File: config.mk
export PLATFORM = ihp-sg13g2
export DESIGN_NAME = seq_detect_ctrl
export DESIGN_NICKNAME = d
export VERILOG_FILES = /design/src/rtl/seq_detect_pkg.sv /design/src/rtl/seq_bit_detector.sv /design/src/rtl/seq_detect_ctrl.sv
export SDC_FILE = /design/constraint.sdc
export NUM_CORES = 1
export LEC_CHECK = 0
export BUFFER_PORTS_ARGS = -buffer_cell sg13g2_buf_4
export CAP_MARGIN = 10
export CORE_MARGIN = 22
export CORE_UTILIZATION = 50
export DETAILED_ROUTE_END_ITERATION = 10
export PLACE_DENSITY = 0.73
export SETUP_SLACK_MARGIN = 0.02
export SYNTH_ARGS = -nofsm -noshare
export SYNTH_HDL_FRONTEND = slang
export SYNTH_SLANG_ARGS = --single-unit
File: constraint.sdc
create_clock -name clk -period 3.2 [get_ports clk]
set_input_delay 0 -clock clk [delete_from_list [all_inputs] [get_ports clk]]
set_output_delay 0 -clock clk [all_outputs]
set_load 0.05 [all_outputs]
File: src/rtl/seq_detect_pkg.sv
// seq_detect_pkg
// Shared constants and types for the word-level sequence detector.
//   BYTE_W       : width of one input word
//   DEF_PAT_LEN  : default pattern length in bits
//   DEF_PATTERN  : default pattern, MSB compared against the oldest bit
//   state_e      : controller FSM states
package seq_detect_pkg;

    localparam int BYTE_W = 8;

    localparam int         DEF_PAT_LEN = 4;
    localparam logic [3:0] DEF_PATTERN = 4'b1011;

    typedef enum logic [1:0] {
        ST_IDLE  = 2'd0,
        ST_SHIFT = 2'd1,
        ST_DONE  = 2'd2
    } state_e;

endpackage

File: src/rtl/seq_bit_detector.sv
// seq_bit_detector
// Bit-serial pattern matcher with a sliding window of the last PAT_LEN bits.
// Ports:
//   clk, rst : clock, asynchronous active-high reset
//   bit_in   : serial data bit
//   bit_en   : bit_in is valid this cycle and is shifted into the window
//   clear    : empty the window history (takes priority over bit_en)
//   match    : combinational; high when the window including bit_in equals
//              PATTERN and the window is completely filled
module seq_bit_detector
    import seq_detect_pkg::*;
#(
    parameter int                 PAT_LEN = DEF_PAT_LEN,
    parameter logic [PAT_LEN-1:0] PATTERN = PAT_LEN'(DEF_PATTERN)
) (
    input  logic clk,
    input  logic rst,
    input  logic bit_in,
    input  logic bit_en,
    input  logic clear,
    output logic match
);

    localparam int                FILL_W   = $clog2(PAT_LEN + 1);
    localparam logic [FILL_W-1:0] FILL_MAX = FILL_W'(PAT_LEN);

    logic [PAT_LEN-1:0] window_r;
    logic [PAT_LEN-1:0] window_nx_s;
    logic [FILL_W-1:0]  fill_r;
    logic [FILL_W-1:0]  fill_nx_s;

    // Next window/fill as if bit_in were shifted in; fill saturates once full.
    always_comb begin
        window_nx_s = {window_r[PAT_LEN-2:0], bit_in};
        if (fill_r == FILL_MAX) begin
            fill_nx_s = fill_r;
        end else begin
            fill_nx_s = fill_r + FILL_W'(1);
        end
    end

    // The match looks at the window that already contains the current bit,
    // so a detection is reported in the same cycle the bit is presented.
    assign match = bit_en && (fill_nx_s == FILL_MAX) && (window_nx_s == PATTERN);

    // Window history register: cleared by reset or clear, advanced by bit_en.
    always_ff @(posedge clk or posedge rst) begin
        if (rst) begin
            window_r <= '0;
            fill_r   <= '0;
        end else if (clear) begin
            window_r <= '0;
            fill_r   <= '0;
        end else if (bit_en) begin
            window_r <= window_nx_s;
            fill_r   <= fill_nx_s;
        end else begin
            window_r <= window_r;
            fill_r   <= fill_r;
        end
    end

endmodule

File: src/rtl/seq_detect_ctrl.sv
// seq_detect_ctrl
// Accepts bytes on a valid/ready handshake, shifts each one MSB-first through
// seq_bit_detector and returns the per-word match count on a valid/ready
// output handshake. Detector history carries across words unless flushed.
// Ports:
//   clk, rst             : clock, asynchronous active-high reset
//   in_data/valid/ready  : byte input handshake (ready only in IDLE)
//   flush                : clear detector history, honoured only in IDLE
//   out_count/valid/ready: per-word match count handshake
//   hit                  : one-cycle pulse in the cycle after a matching bit
//   total_hits           : saturating count of all detections since reset
module seq_detect_ctrl
    import seq_detect_pkg::*;
#(
    parameter int                 PAT_LEN = DEF_PAT_LEN,
    parameter logic [PAT_LEN-1:0] PATTERN = PAT_LEN'(DEF_PATTERN),
    parameter int                 CNT_W   = 4,
    parameter int                 TOT_W   = 16
) (
    input  logic              clk,
    input  logic              rst,
    input  logic [7:0]        in_data,
    input  logic              in_valid,
    output logic              in_ready,
    input  logic              flush,
    output logic [CNT_W-1:0]  out_count,
    output logic              out_valid,
    input  logic              out_ready,
    output logic              hit,
    output logic [TOT_W-1:0]  total_hits
);

    localparam logic [1:0]       IDLE    = ST_IDLE;
    localparam logic [1:0]       SHIFT   = ST_SHIFT;
    localparam logic [1:0]       DONE    = ST_DONE;
    localparam logic [TOT_W-1:0] TOT_MAX = {TOT_W{1'b1}};

    logic [1:0]        state_r;
    logic [BYTE_W-1:0] shreg_r;
    logic [2:0]        bit_cnt_r;
    logic [CNT_W-1:0]  word_cnt_r;
    logic              match_s;
    logic              bit_en_s;
    logic              clear_s;

    assign bit_en_s = (state_r == SHIFT);
    assign clear_s  = (state_r == IDLE) && flush;

    seq_bit_detector #(
        .PAT_LEN (PAT_LEN),
        .PATTERN (PATTERN)
    ) u_det (
        .clk    (clk),
        .rst    (rst),
        .bit_in (shreg_r[BYTE_W-1]),
        .bit_en (bit_en_s),
        .clear  (clear_s),
        .match  (match_s)
    );

    // Controller FSM, shift register, counters and registered handshake outputs.
    always_ff @(posedge clk or posedge rst) begin
        if (rst) begin
            state_r    <= IDLE;
            shreg_r    <= '0;
            bit_cnt_r  <= 3'd0;
            word_cnt_r <= '0;
            in_ready   <= 1'b1;
            out_valid  <= 1'b0;
            out_count  <= '0;
            hit        <= 1'b0;
            total_hits <= '0;
        end else begin
            case (state_r)
                IDLE: begin
                    hit <= 1'b0;
                    if (in_valid && in_ready) begin
                        shreg_r    <= in_data;
                        bit_cnt_r  <= 3'd0;
                        word_cnt_r <= '0;
                        in_ready   <= 1'b0;
                        state_r    <= SHIFT;
                    end else begin
                        in_ready <= 1'b1;
                    end
                end
                SHIFT: begin
                    shreg_r   <= {shreg_r[BYTE_W-2:0], 1'b0};
                    bit_cnt_r <= bit_cnt_r + 3'd1;
                    hit       <= match_s;
                    if (match_s) begin
                        word_cnt_r <= word_cnt_r + CNT_W'(1);
                        if (total_hits != TOT_MAX) begin
                            total_hits <= total_hits + TOT_W'(1);
                        end else begin
                            total_hits <= total_hits;
                        end
                    end else begin
                        word_cnt_r <= word_cnt_r;
                    end
                    // Last bit: fold its own match into the presented count.
                    if (bit_cnt_r == 3'd7) begin
                        out_count <= word_cnt_r + (match_s ? CNT_W'(1) : CNT_W'(0));
                        out_valid <= 1'b1;
                        state_r   <= DONE;
                    end else begin
                        state_r <= SHIFT;
                    end
                end
                DONE: begin
                    hit <= 1'b0;
                    if (out_ready) begin
                        out_valid <= 1'b0;
                        in_ready  <= 1'b1;
                        state_r   <= IDLE;
                    end else begin
                        state_r <= DONE;
                    end
                end
                default: begin
                    state_r   <= IDLE;
                    in_ready  <= 1'b1;
                    out_valid <= 1'b0;
                    hit       <= 1'b0;
                end
            endcase
        end
    end

endmodule

After elaboration in Yosys (flattened, before gate mapping)
Index checks and enable logic that the tools add are counted.
{ "totals": {"out_inout_bits": 23, "inputBits": 13, "elab_cells": 66, "register_bits": 46} }
{ "op_classes": {"n_mux": 24, "reduce_logical": 13, "bitwise_logic": 2, "add_sub_neg": 5, "eq_ne": 11} }
{ "ops": {"columns": ["cell", "n"], "rows": [
  ["3-bit two-way mux", 6],
  ["16-bit by 1-bit adder with 16-bit output (second input constant)", 1],
  ["16-bit inequality test (second input constant)", 1],
  ["8-bit one-hot mux with 2 select lines", 1],
  ["3-bit == test (second input constant)", 3],
  ["3-bit AND reduction", 3],
  ["4-bit two-way mux", 2],
  ["8-bit two-way mux", 1],
  ["4-bit one-hot mux with 2 select lines", 1],
  ["3-bit by 1-bit adder with 3-bit output (second input constant)", 2],
  ["1-bit two-way mux", 6],
  ["2-bit two-way mux", 3],
  ["2-bit inequality test (second input constant)", 3],
  ["1-bit one-hot mux with 3 select lines", 2],
  ["2-bit one-hot mux with 3 select lines", 1],
  ["3-bit one-hot mux with 2 select lines", 1],
  ["2-bit AND reduction", 3],
  ["4-bit by 1-bit adder with 4-bit output", 1],
  ["4-bit by 1-bit adder with 4-bit output (second input constant)", 1],
  ["4-bit == test (second input constant)", 1],
  ["1-bit logical AND", 4],
  ["2-bit nonzero test", 2],
  ["2-bit by 1-bit == test with 1-bit output (second input constant)", 1],
  ["2-bit == test (second input constant)", 1],
  ["3 further kinds", 4]
]} }

Logic depth before layout (Yosys ltp)
Gate-level depths: netlist of the first run.
{ "logic_depth": {"depth_word": 7, "mapped_depth": 6, "mapped_depth_nobuf": 5} }

Cells and area by module
From an unflattened synthesis of the first run, not the netlist that was laid out.
{ "hier_totals": {"cells_unflattened": 223, "hier_area_um2": 4086.0} }
{ "by_module_without_submodules": {"columns": ["mod", "cells_per_inst", "seq_area_each_um2", "instances", "area_each_um2"], "rows": [
  ["seq_detect_ctrl", 192, 1959.6, 1, 3530.8],
  ["seq_bit_detector", 31, 293.9, 1, 555.2]
]} }

Least setup slack after synthesis of the first run
Ideal clock, no wire load.
{ "synth_path": {"path_type": "register to register", "start": "register total_hits[0]", "end": "register total_hits[10]", "n_path_buf": 0, "t_arrival_ns": 1.195, "required_ns": 3.070, "setup_ns": 0.130, "setup_slack_ns": 1.876, "path_stages_with_launch": 6, "synth_period_minus_slack_ns": 1.324, "cell_sequence": "dfrbpq_1 -> and3_1 -> nand4_1 -> nor4_2 -> nand4_1 -> xnor2_1"} }
{ "synth_via": {"elab_chain_cells": 2, "elab_cells_between_ends": 3, "cone_classes": "1 x add/sub; 1 x eq/ne; 1 x reduce/logical"} }
{ "synth_lines": {"columns": ["element", "line_no", "rtl"], "rows": [
  ["start, declared", "seq_detect_ctrl.sv:30", "output logic [TOT_W-1:0] total_hits"],
  ["start signal, assigned", "seq_detect_ctrl.sv:94", "total_hits <= total_hits + TOT_W'(1);"],
  ["start signal, assigned", "seq_detect_ctrl.sv:96", "total_hits <= total_hits;"],
  ["parallel branches: the longest is 2 deep, another holds 16-bit by 1-bit adder with 16-bit output", null, null]
]} }
Several ways; the timed one is not identified.
A chain may end at the register's enable or synchronous reset.

Final worst setup path of the first run
{ "layout_path": {"start": "register state_r[0]", "end": "register total_hits[10]"} }
{ "layout_via": {"elab_chain_cells": 4} }
{ "layout_lines": {"columns": ["element", "line_no", "rtl"], "rows": [
  ["start, declared", "seq_detect_ctrl.sv:38", "logic [1:0] state_r;"],
  ["start signal, assigned", "seq_detect_ctrl.sv:64", "state_r <= IDLE;"],
  ["start signal, assigned", "seq_detect_ctrl.sv:82", "state_r <= SHIFT;"],
  ["start signal, assigned", "seq_detect_ctrl.sv:105", "state_r <= DONE;"],
  ["2-bit by 1-bit == test with 1-bit output *", "seq_detect_ctrl.sv:46, seq_detect_ctrl.sv:74", null],
  ["1-bit logical AND (2 in series)", "seq_bit_detector.sv:44", "assign match = bit_en && (fill_nx_s == FILL_MAX) && (window_nx_s == PATTERN);"],
  ["3-bit AND reduction (no line) *", null, null]
]} }
Every way passes the cells marked *; elsewhere a longest branch is shown, timed or not.

==> results of run 1 <==
logic make-up after synthesis:
family                    synth area share
and+or+nand+nor                      0.202
AOI/OAI and AO/OA                    0.121
muxes                               0.0231
buffers and inverters               0.0343
DFF                                  0.575
xor gates and xnor gates            0.0444
routing by layer:
layer	up-vias	global-route usage
Metal1	928	-
Metal2	708	0.145
Metal3	9	0.0802
Metal4	0	0
Metal5	-	0
per-stage QoR:
step	instance area [sq um]	setup slack, ns	instances
floorplan	3920	1.88	225
global placement	4480	1.82	267
detailed placement	4480	1.80	267
CTS	4770	1.79	287
global route	4770	1.65	287
finish	4770	1.80	287
critical path, cell delays in order (launching register included):
cell      delay (ns)
dfrbpq_1        0.25
nor2b_2         0.14
nand4_1         0.24
nor4_2          0.34
nand4_1         0.19
xnor2_1         0.11
worst max-delay path by stage:
stage | from | to | slack (ns)
4_1_cts | state_r[0] | total_hits[10] | 1.79
5_1_grt | state_r[0] | total_hits[10] | 1.65
3_5_place_dp | state_r[0] | total_hits[10] | 1.80
3_3_place_gp | state_r[0] | total_hits[10] | 1.82
6_report | state_r[0] | total_hits[10] | 1.80
2_1_floorplan | total_hits[0] | total_hits[10] | 1.88
sequential cells by signal, summed over array words and instances, names as in the netlist, 2 cells and up:
register        count
bit_cnt_r           3
u_det.fill_r        3
out_count           4
word_cnt_r          4
state_r             2
u_det.window_r      3
shreg_r             8
total_hits         16
layout make-up:
cell class | count | area (sq um)
timing repair buffer | 56 | 742
inverter | 18 | 98.0
sequential | 46 | 2250
fill | 402 | 2910
multi-input combinational | 156 | 1530
clock inverter | 2 | 10.9
clock buffer | 9 | 131
what timing repair did:
| action | 4_1_cts | 5_1_grt |
|---|---|---|
| setup buffers | 0 | 0 |
| hold buffers | 9 | 0 |
| endpoints found under the hold margin | 10 | 0 |
power groups by stage:
| stage | clock [mW] | sequential, mW | combinational [mW] |
|---|---|---|---|
| finish | 0.222 | 1.08 | 0.433 |
| global route | 0.252 | 1.10 | 0.488 |
| CTS | 0.232 | 1.08 | 0.440 |
| detailed placement | 0 | 1.09 | 0.431 |
| global placement | 0 | 1.09 | 0.415 |
| floorplan | 0 | 1.11 | 0.270 |
layout by cell type (no fill, tap or decap):
cell,netlist,layout
buf_4,0,44
o21ai_1,15,15
nor2_1,19,19
inv_1,18,20
or4_1,1,1
a22oi_1,6,6
nand3b_1,2,2
mux2_1,5,5
xor2_1,3,3
a21o_1,3,3
or3_1,1,1
nor3_1,6,6
nand3_1,8,8
dfrbpq_1,46,46
dlygate4sd3_1,0,9
nand2_1,22,22
or2_1,2,2
nor2b_1,1,1
and3_1,3,3
nand2b_1,4,4
nor2b_2,1,1
xnor2_1,9,9
and4_1,1,1
a21oi_1,26,26
and2_1,12,12
buf_1,5,12
nor4_2,1,1
nand4_1,5,5
==> summary.txt, run 1 <==
internal power = 1.29 mW
Max Slew Vio Count = 0
CTS tree = done
largest net degree at the start of global routing = 9
Distinct cells, synth = 26
setup TNS = 0 ns
Post-Syn Area = 3920 sq um
Crit path arrival time = 1.51 ns
DRT Metal2 WL = 3640 um
Row Count = 23
Reg-to-Reg Start = state_r[0]
Starting Density = 0.510
leak pwr = 211 nW
TritonCTS Sinks = 46
DR top layer = Metal4
antenna cells = 0
drt via density = 5.73
max-fanout violation count = 0
Logic pwr share = 0.249
Final Cycle Share = 0.438
routed wire length per instance = 22.1 um
IO Port Bufs = 35
critical path class = reg -> reg
fraction of final layout cells sized beyond drive strength 1 = 0.160
final net count = 300
post-synthesis sequential area ratio = 0.575
drc violations = 0
H-tree Lvls = 3
Max Root-Sink Buffers = 2
largest area contributor in the netlist = dfrbpq_1
Worst Hold Class = in -> async
unrepaired setup endpoints after global routing = no
Detailed Route WL = 6360 um
vias in the first global route = 1765
Mapped Cells = 225
RePlAce Congestion = 0.513
grt ovf = 0
ys flop type = dfrbpq_1
core outline area = 7680 sq um
final count of hold timing violations = 0
chip height = 133 um
Crit Path Max Fanout = 8
clock slew at reported path FFs = 0.04 ns
Avg Synthesized Cell Area = 17.4 sq um
Pre-Repair DR Iteration Count = 4
DRT iter0 DRCs = 77
global-route usage over all layers = 0.0544
synth-to-layout area growth = 21.6%
Seq cells post-synth = 46
CP endpoint kind = flop
Pwr Total = 1.74 mW
Fmax achieved = 0.714 GHz
reg2reg setup slack = 1.80 ns
Switching Share = 0.259
post-DP HPWL = 5020 um
IO Pins = 36
Hold WS = 0.0183 ns
max_cap viols = 0
outcome = finished clean
post-synth net total = 238
type of origin of the critical path = flop
Reg-to-Reg End = total_hits[10]
first-pass GRT wire length = 10600 um
peak supply drop = 2.34 mV
R2R cell count = 5
n_taps = 0
pwr dens = 365 nW/um^2
Yosys top cell area share = 0.575
die width = 133 um
post-cts resize count = 0
initial antenna violation count = 0
P_sw = 450 uW
count leader, synth = dfrbpq_1
actual slew at the worst max-slew pin = 0.457 ns
total CTS buffers = 9
Antenna Nets Post-Route = 0
CP Data Required Time = 3.31 ns
Clk Latency, worst-skew pair = 0.23 ns
final core utilization = 0.621
clk_skew = 0.00253 ns
Synth warnings = 1
clk root buf = buf_4
Sequential Power Share = 0.623
Metal3 WL = 2660 um
WL Metal4 = 56 um
Clock power frac = 0.128
crit path time final = 1.40 ns
most instantiated cells after synthesis = dfrbpq_1, a21oi_1, nand2_1
via count = 1645
# setup viols final = 0
top cells by area, synth = dfrbpq_1, a21oi_1, nand2_1
headroom to the max-slew limit = 0.818
DIE AREA = 17600 sq um
Note: power is estimated with default switching activity, not from simulation.
==> inputs of run 2 (changes only) <==
clock period = 1.4 ns   (was 3.2 ns; I/O delays follow)
==> summary.txt, run 2 (synthesis results as in run 1) <==
critical path class = reg -> reg
post-DP HPWL = 4940 um (-1.7%)
die width = 133 um (unchanged)
final core utilization = 0.633 (+0.0118)
Hold WS = 0.0988 ns (+0.0805 ns)
final net count = 312 (+4.0%)
DRT iter0 DRCs = 53 (-31%)
Critical path origin = total_hits[0]
Top Family by Delay on Critical Path = simple AND/OR/NAND/NOR gates
Crit path buffers/inverters = 2 (+2)
max-fanout violation count = 0 (unchanged)
commonest cells after routing, fill and taps aside = dfrbpq_1, buf_4, a21oi_1
fillers = 380 (-5.5%)
largest net degree at the start of global routing = 9 (unchanged)
Clk Latency, worst-skew pair = 0.23 ns (about the same)
Max Slew Vio Count = 0 (unchanged)
headroom to the max-slew limit = 0.874 (+0.0565)
TritonCTS Sinks = 46 (unchanged)
DRT Metal2 WL = 3690 um (+1.3%)
Crit-path slowest cell = nor4_2
core outline area = 7680 sq um (unchanged)
reg2reg setup slack = 0.07 ns (-1.73 ns)
DIE AREA = 17600 sq um (unchanged)
Starting Density = 0.510 (unchanged)
CP Data Required Time = 1.52 ns (-1.79 ns)
type of origin of the critical path = flop
# setup viols final = 0 (unchanged)
n_taps = 0 (unchanged)
crit path time final = 1.33 ns (-0.0665 ns)
routed wire length per instance = 21.8 um (-1.7%)
R2R cell count = 7 (+2)
Metal3 WL = 2740 um (+2.9%)
total CTS buffers = 9 (unchanged)
Pwr Total = 4.00 mW (+130%)
CTS tree = done
Max stage delay on crit path = 0.26 ns (-0.08 ns)
Antenna Nets Post-Route = 0 (unchanged)
actual slew at the worst max-slew pin = 0.316 ns (-0.142 ns)
Reg-to-Reg End = total_hits[8]
Pre-Repair DR Iteration Count = 4 (unchanged)
fraction of final layout cells sized beyond drive strength 1 = 0.161 (+0.000256)
clk_skew = 0.00473 ns (+0.00220 ns)
initial antenna violation count = 0 (unchanged)
H-tree Lvls = 3 (unchanged)
leak pwr = 209 nW (-1.2%)
max_cap viols = 0 (unchanged)
setup TNS = 0 ns (unchanged)
WL Metal4 = 87 um (+55%)
grt ovf = 0 (unchanged)
via count = 1714 (+4.2%)
RePlAce Congestion = 0.510 (-0.55%)
Fmax achieved = 0.749 GHz (+5.0%)
Crit Path Max Fanout = 5 (-3)
CP endpoint kind = flop
critical path depth = 7 (+2)
Max Root-Sink Buffers = 2 (unchanged)
most common cell after layout, fill and taps aside = dfrbpq_1
Final Cycle Share = 0.953 (+0.515)
antenna cells = 0 (unchanged)
Crit path arrival time = 1.45 ns (-0.06 ns)
final count of hold timing violations = 0 (unchanged)
max FFs per register = 16 (unchanged)
pwr dens = 824 nW/um^2 (+130%)
global-route usage over all layers = 0.0537 (-0.000636)
Worst Hold Class = in -> async
clk root buf = buf_4
Row Count = 23 (unchanged)
clock slew at reported path FFs = 0.04 ns (about the same)
unrepaired setup endpoints after global routing = yes
Reg-to-Reg Start = total_hits[0]
CP endpoint = total_hits[8]
IO Port Bufs = 35 (unchanged)
synth-to-layout area growth = 23.9%
first-pass GRT wire length = 10400 um (-1.7%)
chip height = 133 um (unchanged)
drt via density = 5.73 (about the same)
drc violations = 0 (unchanged)
Biggest register = total_hits
Detailed Route WL = 6510 um (+2.5%)
biggest regs = total_hits x16, shreg_r x8
outcome = finished clean
vias in the first global route = 1758 (-0.40%)
cells along the critical path = and3_1, nand4_1, nor4_2, buf_2, buf_1, nand2_1, xnor2_1
peak supply drop = 12.4 mV (+430%)
IO Pins = 36 (unchanged)
## run 2: cell count changes in the layout (fill, tap and decap cells not counted)
cell   before  now
buf_2       0    2
buf_1      12   22
## run 2: through the flow
stage	instances	instance area, sq um	setup WS [ns]
global route	299	4860	-0.00678
finish	299	4860	0.0653
detailed placement	275	4540	0.131
floorplan	225	3920	0.0756
CTS	295	4830	0.115
global placement	275	4540	0.156
## run 2: worst min-delay path by stage
stage               startpoint            end  slack (ns)
global placement    in_data[0]     shreg_r[0]        0.18
CTS                        rst  total_hits[3]        0.11
global route               rst  total_hits[3]        0.11
detailed placement  in_data[0]     shreg_r[0]        0.18
finish                     rst  total_hits[3]         0.1
floorplan           in_data[0]     shreg_r[0]        0.11
## run 2: layer usage
layer   GRT usage  share of wire
Metal3     0.0794           0.42
Metal4          0          0.013
Metal2      0.144           0.57
Metal5          0              0
## run 2: timing repair
item / 4_1_cts / 5_1_grt
setup buffers: 0 / 4
hold buffers: 9 / 0
endpoints found under the setup margin: 0 / 1
resized for setup: 0 / 0
hold endpoints to repair: 10 / 0
## run 2: layout make-up
cell class | count | area [sq um] | area share
clock buffer | 9 | 131 | 0.0269
clock inverter | 2 | 10.9 | 0.00224
timing repair buffer | 68 | 833 | 0.171
sequential | 46 | 2250 | 0.464
multi-input combinational | 156 | 1530 | 0.315
inverter | 18 | 98.0 | 0.0202
## run 2: report_power, final
| group | internal [mW] | switching, mW |
|---|---|---|
| registers | 2.29 | 0.159 |
| logic | 0.430 | 0.601 |
| clock network | 0.240 | 0.278 |
| total | 2.96 | 1.04 |
## run 2: worst register-to-register path, stage delays in order (launching register included)
cell and delay, ns:
dfrbpq_1 0.24, and3_1 0.17, nand4_1 0.17, nor4_2 0.26
buf_2 0.15, buf_1 0.08, nand2_1 0.06, xnor2_1 0.09
